$ cat config.mk
export PLATFORM = asap7
export DESIGN_NAME = branch_resolve_ctrl
export DESIGN_NICKNAME = d
export VERILOG_FILES = /design/src/rtl/branch_resolve_ctrl.sv
export SDC_FILE = /design/constraint.sdc
export NUM_CORES = 1
export LEC_CHECK = 0
export BUFFER_PORTS_ARGS = -buffer_cell BUFx2_ASAP7_75t_R
export CORE_ASPECT_RATIO = 1.5
export CORE_MARGIN = 2
export CORE_UTILIZATION = 24
export CORNER = BC
export DETAILED_ROUTE_END_ITERATION = 8
export HOLD_SLACK_MARGIN = 3.0
export SLEW_MARGIN = 10
export SYNTH_ARGS = -nofsm -noshare
export SYNTH_HDL_FRONTEND = slang
export SYNTH_SLANG_ARGS = --single-unit
$ cat constraint.sdc
# times in ps, capacitances in fF
create_clock -name i_clk -period 815 [get_ports i_clk]
set_input_delay 163 -clock i_clk [delete_from_list [all_inputs] [get_ports i_clk]]
set_output_delay 163 -clock i_clk [all_outputs]
set_load 0.5 [all_outputs]
$ cat src/rtl/branch_resolve_ctrl.sv
// ---------------------------------------------------------------------------
// branch_resolve_ctrl
//   D-stage branch sequencer sitting on top of the operand comparator flags.
//   A branch is held in D (br_stall) until its forwarded operands are final.
//   It is then resolved in the same cycle: next-PC select plus branch target.
//   When a branch-likely is not taken, the following cycle nullifies the delay
//   slot through flush_ds. The block also keeps branch, taken and stall
//   performance counters, and a sticky error for over-long operand waits.
//
// Ports
//   i_clk          clock, rising edge
//   i_reset        synchronous active-low reset
//   i_ext_stall    pipeline freeze from elsewhere; holds all state
//   i_d_valid      D-stage instruction valid
//   i_br_type      0 none,1 beq,2 bne,3 blez,4 bgtz,5 bltz,6 bgez,7 brtz
//   i_br_likely    branch-likely variant
//   i_opnd_ready   comparator operands are final
//   i_cmp_*        comparator flags (is0/e0/g0/l0/new)
//   i_d_pc         PC of the D-stage branch
//   i_d_imm16      branch word offset
//   o_br_stall     freeze F/D this cycle (comb)
//   o_npc_sel      take o_br_target as next PC (comb)
//   o_br_target    d_pc + 4 + sext(imm) << 2 (comb)
//   o_flush_ds     registered; bubble the delay-slot instruction now in D
//   o_wait_err     sticky: an operand wait exceeded MAX_WAIT cycles
//   o_cnt_br/o_cnt_taken/o_cnt_stall  performance counters
// ---------------------------------------------------------------------------
module branch_resolve_ctrl #(
    parameter int MAX_WAIT = 3,
    parameter int CNT_W    = 32
) (
    input  logic             i_clk,
    input  logic             i_reset,
    input  logic             i_ext_stall,
    input  logic             i_d_valid,
    input  logic [2:0]       i_br_type,
    input  logic             i_br_likely,
    input  logic             i_opnd_ready,
    input  logic             i_cmp_is0,
    input  logic             i_cmp_e0,
    input  logic             i_cmp_g0,
    input  logic             i_cmp_l0,
    input  logic             i_cmp_new,
    input  logic [31:0]      i_d_pc,
    input  logic [15:0]      i_d_imm16,
    output logic             o_br_stall,
    output logic             o_npc_sel,
    output logic [31:0]      o_br_target,
    output logic             o_flush_ds,
    output logic             o_wait_err,
    output logic [CNT_W-1:0] o_cnt_br,
    output logic [CNT_W-1:0] o_cnt_taken,
    output logic [CNT_W-1:0] o_cnt_stall
);

    // Wait counter only needs to reach MAX_WAIT+1; it saturates there.
    localparam int WC_W = $clog2(MAX_WAIT + 2);
    localparam logic [WC_W-1:0] WC_LIM = WC_W'(MAX_WAIT + 1);

    typedef enum logic [1:0] {
        S_IDLE = 2'd0,
        S_WAIT = 2'd1,
        S_NULL = 2'd2
    } state_t;

    state_t            r_state;
    state_t            w_next_state;
    logic [WC_W-1:0]   r_wait_cnt;
    logic [WC_W-1:0]   w_wait_cnt_next;
    logic              r_flush_ds;
    logic              r_wait_err;
    logic [CNT_W-1:0]  r_cnt_br;
    logic [CNT_W-1:0]  r_cnt_taken;
    logic [CNT_W-1:0]  r_cnt_stall;

    logic              w_is_br;
    logic              w_cond;
    logic              w_stall;
    logic              w_npc_sel;
    logic              w_resolve;
    logic              w_taken;
    logic              w_err_set;
    logic [31:0]       w_offset;

    assign w_is_br  = i_d_valid & (i_br_type != 3'd0);

    // Branch target does not depend on state; it is only meaningful with npc_sel.
    assign w_offset    = {{14{i_d_imm16[15]}}, i_d_imm16, 2'b00};
    assign o_br_target = i_d_pc + 32'd4 + w_offset;

    always_comb begin
        w_cond = 1'b0;
        case (i_br_type)
            3'd1:    w_cond = i_cmp_is0;
            3'd2:    w_cond = ~i_cmp_is0;
            3'd3:    w_cond = i_cmp_e0 | i_cmp_l0;
            3'd4:    w_cond = i_cmp_g0;
            3'd5:    w_cond = i_cmp_l0;
            3'd6:    w_cond = ~i_cmp_l0;
            3'd7:    w_cond = i_cmp_new;
            default: w_cond = 1'b0;
        endcase
    end

    always_comb begin
        w_next_state    = r_state;
        w_wait_cnt_next = r_wait_cnt;
        w_stall         = 1'b0;
        w_npc_sel       = 1'b0;
        w_resolve       = 1'b0;
        w_taken         = 1'b0;
        w_err_set       = 1'b0;
        case (r_state)
            S_NULL: begin
                // Delay slot of a not-taken likely branch: D content is ignored.
                if (!i_ext_stall) begin
                    w_next_state = S_IDLE;
                end
            end
            default: begin
                if (w_is_br) begin
                    if (!i_opnd_ready) begin
                        // br_stall is reported even while frozen externally.
                        w_stall = 1'b1;
                        if (!i_ext_stall) begin
                            w_next_state    = S_WAIT;
                            w_wait_cnt_next = (r_wait_cnt == WC_LIM) ? r_wait_cnt
                                                                     : r_wait_cnt + 1'b1;
                            w_err_set       = (w_wait_cnt_next == WC_LIM);
                        end
                    end else if (!i_ext_stall) begin
                        w_npc_sel       = w_cond;
                        w_resolve       = 1'b1;
                        w_taken         = w_cond;
                        w_wait_cnt_next = '0;
                        w_next_state    = (i_br_likely && !w_cond) ? S_NULL : S_IDLE;
                    end
                end else if (!i_ext_stall) begin
                    // Branch dropped (e.g. killed by a flush): abandon the wait.
                    w_next_state    = S_IDLE;
                    w_wait_cnt_next = '0;
                end
            end
        endcase
    end

    always_ff @(posedge i_clk) begin
        if (!i_reset) begin
            r_state     <= S_IDLE;
            r_wait_cnt  <= '0;
            r_flush_ds  <= 1'b0;
            r_wait_err  <= 1'b0;
            r_cnt_br    <= '0;
            r_cnt_taken <= '0;
            r_cnt_stall <= '0;
        end else if (!i_ext_stall) begin
            r_state    <= w_next_state;
            r_wait_cnt <= w_wait_cnt_next;
            r_flush_ds <= (w_next_state == S_NULL);
            if (w_err_set) begin
                r_wait_err <= 1'b1;
            end
            if (w_resolve) begin
                r_cnt_br <= r_cnt_br + 1'b1;
            end
            if (w_taken) begin
                r_cnt_taken <= r_cnt_taken + 1'b1;
            end
            if (w_stall) begin
                r_cnt_stall <= r_cnt_stall + 1'b1;
            end
        end
    end

    assign o_br_stall  = w_stall;
    assign o_npc_sel   = w_npc_sel;
    assign o_flush_ds  = r_flush_ds;
    assign o_wait_err  = r_wait_err;
    assign o_cnt_br    = r_cnt_br;
    assign o_cnt_taken = r_cnt_taken;
    assign o_cnt_stall = r_cnt_stall;

endmodule
# Yosys cells after proc, flatten, opt, wreduce, memory -nomap -nowiden
# Index checks and enable logic that the tools add are counted.
# classes
add_sub_neg,6
eq_ne,11
mux,26
bitwise,6
n_reduce_logical,8
# ops
op,n
$add 32x1->32 const B,3
$add 32x3->32 const B,1
$add 32x32->32,1
$eq 3x3->1 const B,6
$mux 1,15
$mux 2,7
$reduce_and 2->1,5
$mux 3,3
$pmux 1 s7,1
$eq 3x2->1 const B,2
$eq 2x2->1 const B,2
$not 1->1,4
$add 3x1->3 const B,1
$eq 3x1->1 const B,1
$reduce_bool 3->1,1
$and 1x1->1,1
$logic_and 1x1->1,1
$logic_not 1->1,1
$or 1x1->1,1
# word_totals
ff_bits,103
input_bits,62
wordCells,64

# Longest topological paths before layout
# Gate-level depths: netlist of the first run.
# depth
word_depth,10
ltp_mapped,11

# Least setup slack after synthesis of the first run
# No wires, ideal clock.
# synth_timing
kind,in2out
startpoint,input port i_d_pc[3]
endpoint,output port o_br_target[25]
arrival_ps,398.9
required_time_ps,652.0
path_slack_ps,253.1
path_stages,11
n_path_buf,0
cell_sequence,XNOR2x2 -> AOI21x1 -> FAx1 -> INVx1 -> OA211x2 -> AO221x1 -> AO21x1 -> AO21x1 -> AO21x1 -> AO222x2 -> XNOR2x2
# synth_between
elab_chain_cells,2
# synth_lines
item,line,source
start: declaration,44,"input logic [31:0] i_d_pc,"
$add 32x3->32,89,assign o_br_target = i_d_pc + 32'd4 + w_offset;
$add 32x32->32,89,
end: declaration,48,"output logic [31:0] o_br_target,"
# Every way passes these cells.

# Final worst setup path of the first run
# Ends and elaborated chain as after synthesis.

==> flow_summary.json, run 1 <==
{
  "final_core_util": 0.290,
  "setup_ws_ps": 205,
  "synthesis.area_sq_um": 107,
  "finalSetupViolCount": 0,
  "fill_cells": 2040,
  "ant_nets": 0,
  "clk_latency_ps": 45,
  "grt_usage": 0.0509,
  "place_congestion": 0.564,
  "ioPinCount": 194,
  "yosysSeqAreaShare": 0.280,
  "cts_sinks": 103,
  "overflow": 0,
  "dp_slack_ps": 206,
  "cts.clk_slew.worst_paths_ps": 15,
  "r2r_setup_slack_ps": 461,
  "period_minus_slack_ps": 610,
  "period_share": 0.749,
  "seqCellArea_sq_um": 30.0,
  "final_area_sq_um": 128,
  "ff2ff_path_depth": 8,
  "dp_hpwl_microns": 2280,
  "crit_chain": "BUFx2 > XNOR2x2 > AOI21x1 > FAx1 > INVx1 > OA211x2 > AO221x1 > AO21x1 > AO21x1 > AO21x1 > AO222x2 > XNOR2x2 > BUFx2",
  "htree_levels": 3,
  "outcome": "finished, final reports clean",
  "avgSynthCellArea_sq_um": 0.118,
  "slew_headroom": 0.402,
  "rsz0062_at_grt": "false",
  "ys_seq_elements": 103,
  "drt_iter0_drc": 195,
  "clock_skew_ps": 4.01,
  "die_h_microns": 29.9,
  "cp.depth": 13,
  "cp-endpoint": "o_br_target[25]",
  "max_cap_violations": 0,
  "reg2reg_from": "o_cnt_stall[5]",
  "hold_start": "o_cnt_stall[31]",
  "drcViolationCount": 0,
  "grt_pass1_vias": 7817,
  "ys_warn_count": 1,
  "worstPathArrival_ps": 447,
  "hp-class": "register to register",
  "start_kind": "primary input",
  "multi_input_area_sq_um": 68.9,
  "cts_hold_buf": 0,
  "synthDistinctLibCells": 36,
  "vias": 8235,
  "ir_worst_vdd_v": 0.00137,
  "critical_path.startpoint": "i_d_pc[3]",
  "grt_max_degree": 86,
  "slowest_delay_ps": 31,
  "cpMostUsedCell": "AO21x1",
  "die_area_sq_um": 636,
  "initial_utilization": 0.244,
  "power.density_nw_per_um2": 3610,
  "tns_ps": 0,
  "crit_buf_inv": 3,
  "cts_resized": 0,
  "hold_violations": 0,
  "clk_path_buf_depth": 2,
  "post_cts.repair.setup_buffers": 0,
  "worstSetupEndpointType": "output port",
  "cts_tree": "built",
  "wirelength_microns": 2760,
  "syn_inst": 908,
  "power.leakage_uw": 0.0856,
  "numCtsBuffers": 9,
  "wl_per_cell_microns": 2.16,
  "row_count": 95,
  "r2r-end": "o_cnt_stall[30]",
  "required_ps": 652,
  "cp_top_family": "compound AO/OA/AOI/OAI gates",
  "drive_gt1_frac": 0.430,
  "n_antenna_cell": 0,
  "path_max_fanout": 4,
  "worst_path_max_delay_cell": "AO222x2",
  "synthToLayoutAreaGrowth_pct": 18.8,
  "core_sq_um": 440,
  "crit_type": "primary input to output port",
  "placed_cell_area_sq_um": 124,
  "die_width_microns": 21.3,
  "fmax_mhz": 1640,
  "vias_per_cell": 6.47,
  "tightest_slew_ps": 191,
  "cts_root_buf": "BUFx8",
  "nets": 1142,
  "grt_pass1_wl_microns": 4200,
  "syn_nets": 972,
  "drt_first_pass_iters": 4,
  "drv_slew": 0,
  "io_buffers": 189
}
-- worst register-to-register path: stages (launching register included) --
cell and delay, ps:
DFFHQNx1 51, OR4x1 38, OR4x1 28, OR5x1 45
OR5x1 49, OR5x1 42, OR5x1 53, OA21x2 29
OA21x2 16
-- report_power, final --
part	total (uW)	switching (uW)	internal [uW]
Clock	153	78.9	73.6
Sequential	192	0.798	191
Combinational	117	51.7	65.0
Total	461	131	329
-- state kept, by name, indices dropped and copies added, names as in the netlist --
register and cells:
o_cnt_stall 32, o_flush_ds 1, r_state 2, o_cnt_taken 32, r_wait_cnt 3, o_wait_err 1
o_cnt_br 32
-- layout by cell type (no fill, tap or decap), drive strengths merged, types with 5 or more instances in the layout --
master / Yosys / layout
BUF: 31 / 200
AND4: 16 / 16
AO221: 6 / 6
OR3: 60 / 60
OA211: 11 / 11
XOR2: 29 / 29
AO32: 9 / 9
DFFHQN: 103 / 103
NAND2: 54 / 54
AOI21: 5 / 5
OR5: 20 / 20
AO21: 43 / 43
NOR2: 19 / 19
XNOR2: 81 / 81
OA21: 13 / 13
OAI21: 19 / 19
INV: 140 / 144
AND2: 80 / 80
MAJ: 7 / 7
AND3: 72 / 72
OR4: 38 / 38
OR2: 31 / 31
-- synthesized netlist by cell type --
master    instances  area, sq um
OA211x2          11         1.28
OR3x1            60         5.25
AO33x2            1        0.146
NOR3x1            4        0.642
AND4x1           16         1.63
OA21x2           13         1.33
FAx1              2        0.408
OR5x1            20         2.33
BUFx2            30         2.19
MAJx2             7        0.919
AO221x1           6        0.875
NAND3x1           1        0.160
AND5x1            2        0.233
AOI211x1          4        0.700
AO21x1           43         3.76
OA22x2            1        0.146
BUFx3             1       0.0875
OAI21x1          19         2.22
NOR2x1           19         1.66
XNOR2x2          80         12.8
XNOR2x1           1        0.175
AND3x2            1        0.102
DFFHQNx1        103         30.0
AND2x2           80         7.00
AND3x1           71         6.21
AOI21x1           5        0.583
OR4x1            38         3.88
INVx1           140         6.12
NAND2x1          54         4.72
OA31x2            1        0.219
AO211x2           2        0.467
XOR2x2           29         4.65
AO222x2           2        0.350
AO32x1            9         1.05
OR2x2            31         2.71
AO31x2            1        0.233
-- stage by stage --
stage / hold slack [ps] / instances / total power, uW
2_1_floorplan: 46.4 / 908 / 284
3_3_place_gp: 47.9 / 1257 / 316
3_5_place_dp: 48.0 / 1257 / 316
4_1_cts: 48.6 / 1273 / 465
5_1_grt: 50.6 / 1273 / 474
6_report: 48.2 / 1273 / 461
-- layer usage --
metal,vias to the layer above,routed length [microns],GRT usage
M1,3385,-,-
M2,4301,944,0.0940
M3,462,1350,0.106
M4,87,374,0.0345
M5,0,90,0.0139
M6,0,0,0
M7,-,0,0
-- area by class of cell --
| class | count | share of cell area |
|---|---|---|
| tap | 190 | 0.0434 |
| inverter | 140 | 0.0480 |
| sequential | 103 | 0.236 |
| clock inverter | 6 | 0.00846 |
| timing repair buffer | 190 | 0.109 |
| multi-input combinational | 634 | 0.540 |
| clock buffer | 10 | 0.0158 |
-- worst min-delay path by stage --
stage                                 end  slack, ps  depth (start not counted)
after floorplan            o_cnt_stall[3]         46                          2
after global placement    o_cnt_stall[28]         48                          2
after detailed placement  o_cnt_stall[31]         48                          2
after CTS                 o_cnt_stall[31]         49                          2
after global routing       o_cnt_stall[3]         51                          2
final                     o_cnt_stall[31]         48                          2
-- cell families (layout without fill, tap and decap cells) --
kind of cell	after synthesis	count (layout)	synth area share
adders and majority gates	9	9	0.0124
and+or+nand+nor	397	397	0.340
AOI/OAI and AO/OA	118	118	0.124
DFF	103	103	0.280
buffers and inverters	171	346	0.0783
xor gates and xnor gates	110	110	0.165
No activity file was read; power rests on OpenSTA's default activity.
==> inputs of run 2 (changes only) <==
ABC_AREA = 1   (was not set)
clock period = 525 ps   (was 815 ps; I/O delays follow)
==> run 2 against run 1 <==
Compared with the run above:
- utilization down 0.79 points
- sequential power up 55%
- cell count up 25%
- wire length up 26%
- global-route usage up 0.37 points
- via count up 21%
- register-to-register slack worse by 240 ps
- combinational power up 120%
==> flow_summary.json, run 2 <==
{
  "final_core_util": 0.282,
  "cts_hold_buf": 0,
  "cts_resized": 0,
  "dp_hpwl_microns": 3030,
  "crit_type": "primary input to output port",
  "cts.clk_slew.worst_paths_ps": 15,
  "place_congestion": 0.563,
  "synth_fa_ha_area_frac": 0.00502,
  "clock_skew_ps": 3.57,
  "grt_pass1_vias": 9676,
  "drt_first_pass_iters": 3,
  "synth_comb_area_leader": "simple AND/OR/NAND/NOR gates",
  "max_cap_violations": 0,
  "synthSimpleGateAreaFrac": 0.362,
  "die_width_microns": 23.3,
  "cts_sinks": 103,
  "cts_root_buf": "BUFx8",
  "start_kind": "primary input",
  "final_common_cell": "INVx1",
  "yosysTopAreaCell": "DFFHQNx1",
  "clk_latency_ps": 45,
  "cts_tree": "built",
  "ys_warn_count": 1,
  "seq_power_share": 0.386,
  "syn_inst": 1191,
  "ys_seq_elements": 103,
  "core_sq_um": 549,
  "overflow": 0,
  "post_cts.repair.setup_buffers": 0,
  "initial_utilization": 0.244,
  "drive_gt1_frac": 0.342,
  "grt_usage": 0.0546,
  "yosys-top-cells-count": "212 x INVx1, 138 x NAND2x1, 125 x NOR2x1",
  "netSwitchingFraction": 0.323,
  "syn_nets": 1255,
  "drv_slew": 0,
  "ant_nets": 0,
  "min_path_cells": 1,
  "hold_violations": 0,
  "synth_top_area_share": 0.225,
  "numCtsBuffers": 9,
  "hp-class": "register to register",
  "synthXorXnorAreaFrac": 0.108,
  "avgSynthCellArea_sq_um": 0.112,
  "ioPinCount": 194,
  "synthDistinctLibCells": 40,
  "worstSetupEndpointType": "output port",
  "die_area_sq_um": 765,
  "clk_path_buf_depth": 2,
  "row_count": 106,
  "grt_max_degree": 43,
  "path_max_fanout": 15,
  "combPwrFrac": 0.329,
  "slew_headroom": 0.481,
  "fmax_mhz": 2250,
  "ff2ff_path_depth": 10,
  "synth_compound_area_frac": 0.210,
  "io_buffers": 189,
  "period_share": 0.848,
  "nets": 1439,
  "post-synth-top-count-cell": "INVx1",
  "power.leakage_uw": 0.0984,
  "htree_levels": 3,
  "ys.flop_type": "DFFHQNx1",
  "synthesis.area_sq_um": 134,
  "tns_ps": 0,
  "async_reset_ff_frac": 0,
  "hold_ws_ps": 36.6,
  "pwr-share-clk": 0.284,
  "n_antenna_cell": 0,
  "final_cell_mix": "212 x INVx1, 189 x BUFx2, 138 x NAND2x1, 125 x NOR2x1, 103 x DFFHQNx1",
  "vias": 9931,
  "power.density_nw_per_um2": 4980,
  "ir_worst_vdd_v": 0.00154,
  "drt_iter0_drc": 144,
  "drcViolationCount": 0,
  "power.total_uw": 770,
  "yosysSeqAreaShare": 0.225,
  "outcome": "finished, final reports clean",
  "p_switching_uw": 249,
  "die_h_microns": 32.9,
  "rsz0062_at_grt": "false",
  "cellInternalPower_uw": 521,
  "grt_pass1_wl_microns": 5270,
  "wl_per_cell_microns": 2.18,
  "vias_per_cell": 6.24,
  "finalSetupViolCount": 0,
  "wirelength_microns": 3470,
  "required_ps": 420,
  "synthToLayoutAreaGrowth_pct": 15.7,
  "period_minus_slack_ps": 445,
  "tightest_slew_ps": 166,
  "worstPathArrival_ps": 340,
  "synth.area.top_cells": "DFFHQNx1 22%, NAND2x1 9.0%, XOR2x2 8.8%, NOR2x1 8.2%, AOI21x1 7.6%"
}
-- run 2: kinds of logic (layout without fill, tap and decap cells) --
group,Yosys count,after routing
DFF,103,103
AOI/OAI and AO/OA,255,255
and+or+nand+nor,492,492
buffers and inverters,248,437
xor gates and xnor gates,89,89
adders and majority gates,4,4
-- run 2: per-layer routing --
metal / track usage / wire [microns] / vias up
M5: 0.0178 / 144 / 0
M6: 0 / 0 / 0
M7: 0 / 0 / -
M4: 0.0289 / 414 / 58
M3: 0.116 / 1740 / 437
M1: - / - / 4103
M2: 0.102 / 1170 / 5333
-- run 2: path summary, 6_finish.rpt --
check	slack, ps	startpoint	to
worst min-delay path	37	o_cnt_stall[18]	o_cnt_stall[18]
worst max register to register	220	r_state[1]	o_cnt_taken[19]
worst min register to register	37	o_cnt_stall[18]	o_cnt_stall[18]
worst max-delay path	80	i_d_imm16[15]	o_br_target[27]
-- run 2: power by group through the flow --
stage / clock network, uW / logic, uW / registers, uW
finish: 219 / 253 / 297
global route: 231 / 266 / 297
CTS: 223 / 256 / 297
detailed placement: 0 / 255 / 308
global placement: 0 / 255 / 308
floorplan: 0 / 196 / 308
-- run 2: worst max-delay path, stage by stage --
cell,delay (ps)
BUFx2,39
NAND2x1,33
XOR2x2,36
NOR2x1,16
NAND2x1,20
NOR2x1,16
AND2x2,18
NAND2x1,8
NAND2x1,10
XOR2x1,18
BUFx2,15
-- run 2: cell type report --
type | count | area, sq um
tap | 212 | 6.18
inverter | 228 | 10.3
clock buffer | 13 | 2.16
fill | 2551 | 394
multi-input combinational | 840 | 91.5
sequential | 103 | 30.0
timing repair buffer | 193 | 14.1
clock inverter | 3 | 0.277
-- run 2: through the flow --
stage / std cells / instance area [sq um] / setup slack [ps]
2_1_floorplan: 1191 / 134 / 98.5
3_3_place_gp: 1576 / 152 / 83.2
3_5_place_dp: 1576 / 152 / 82.0
4_1_cts: 1592 / 155 / 81.7
5_1_grt: 1592 / 155 / 69.8
6_report: 1592 / 155 / 79.8
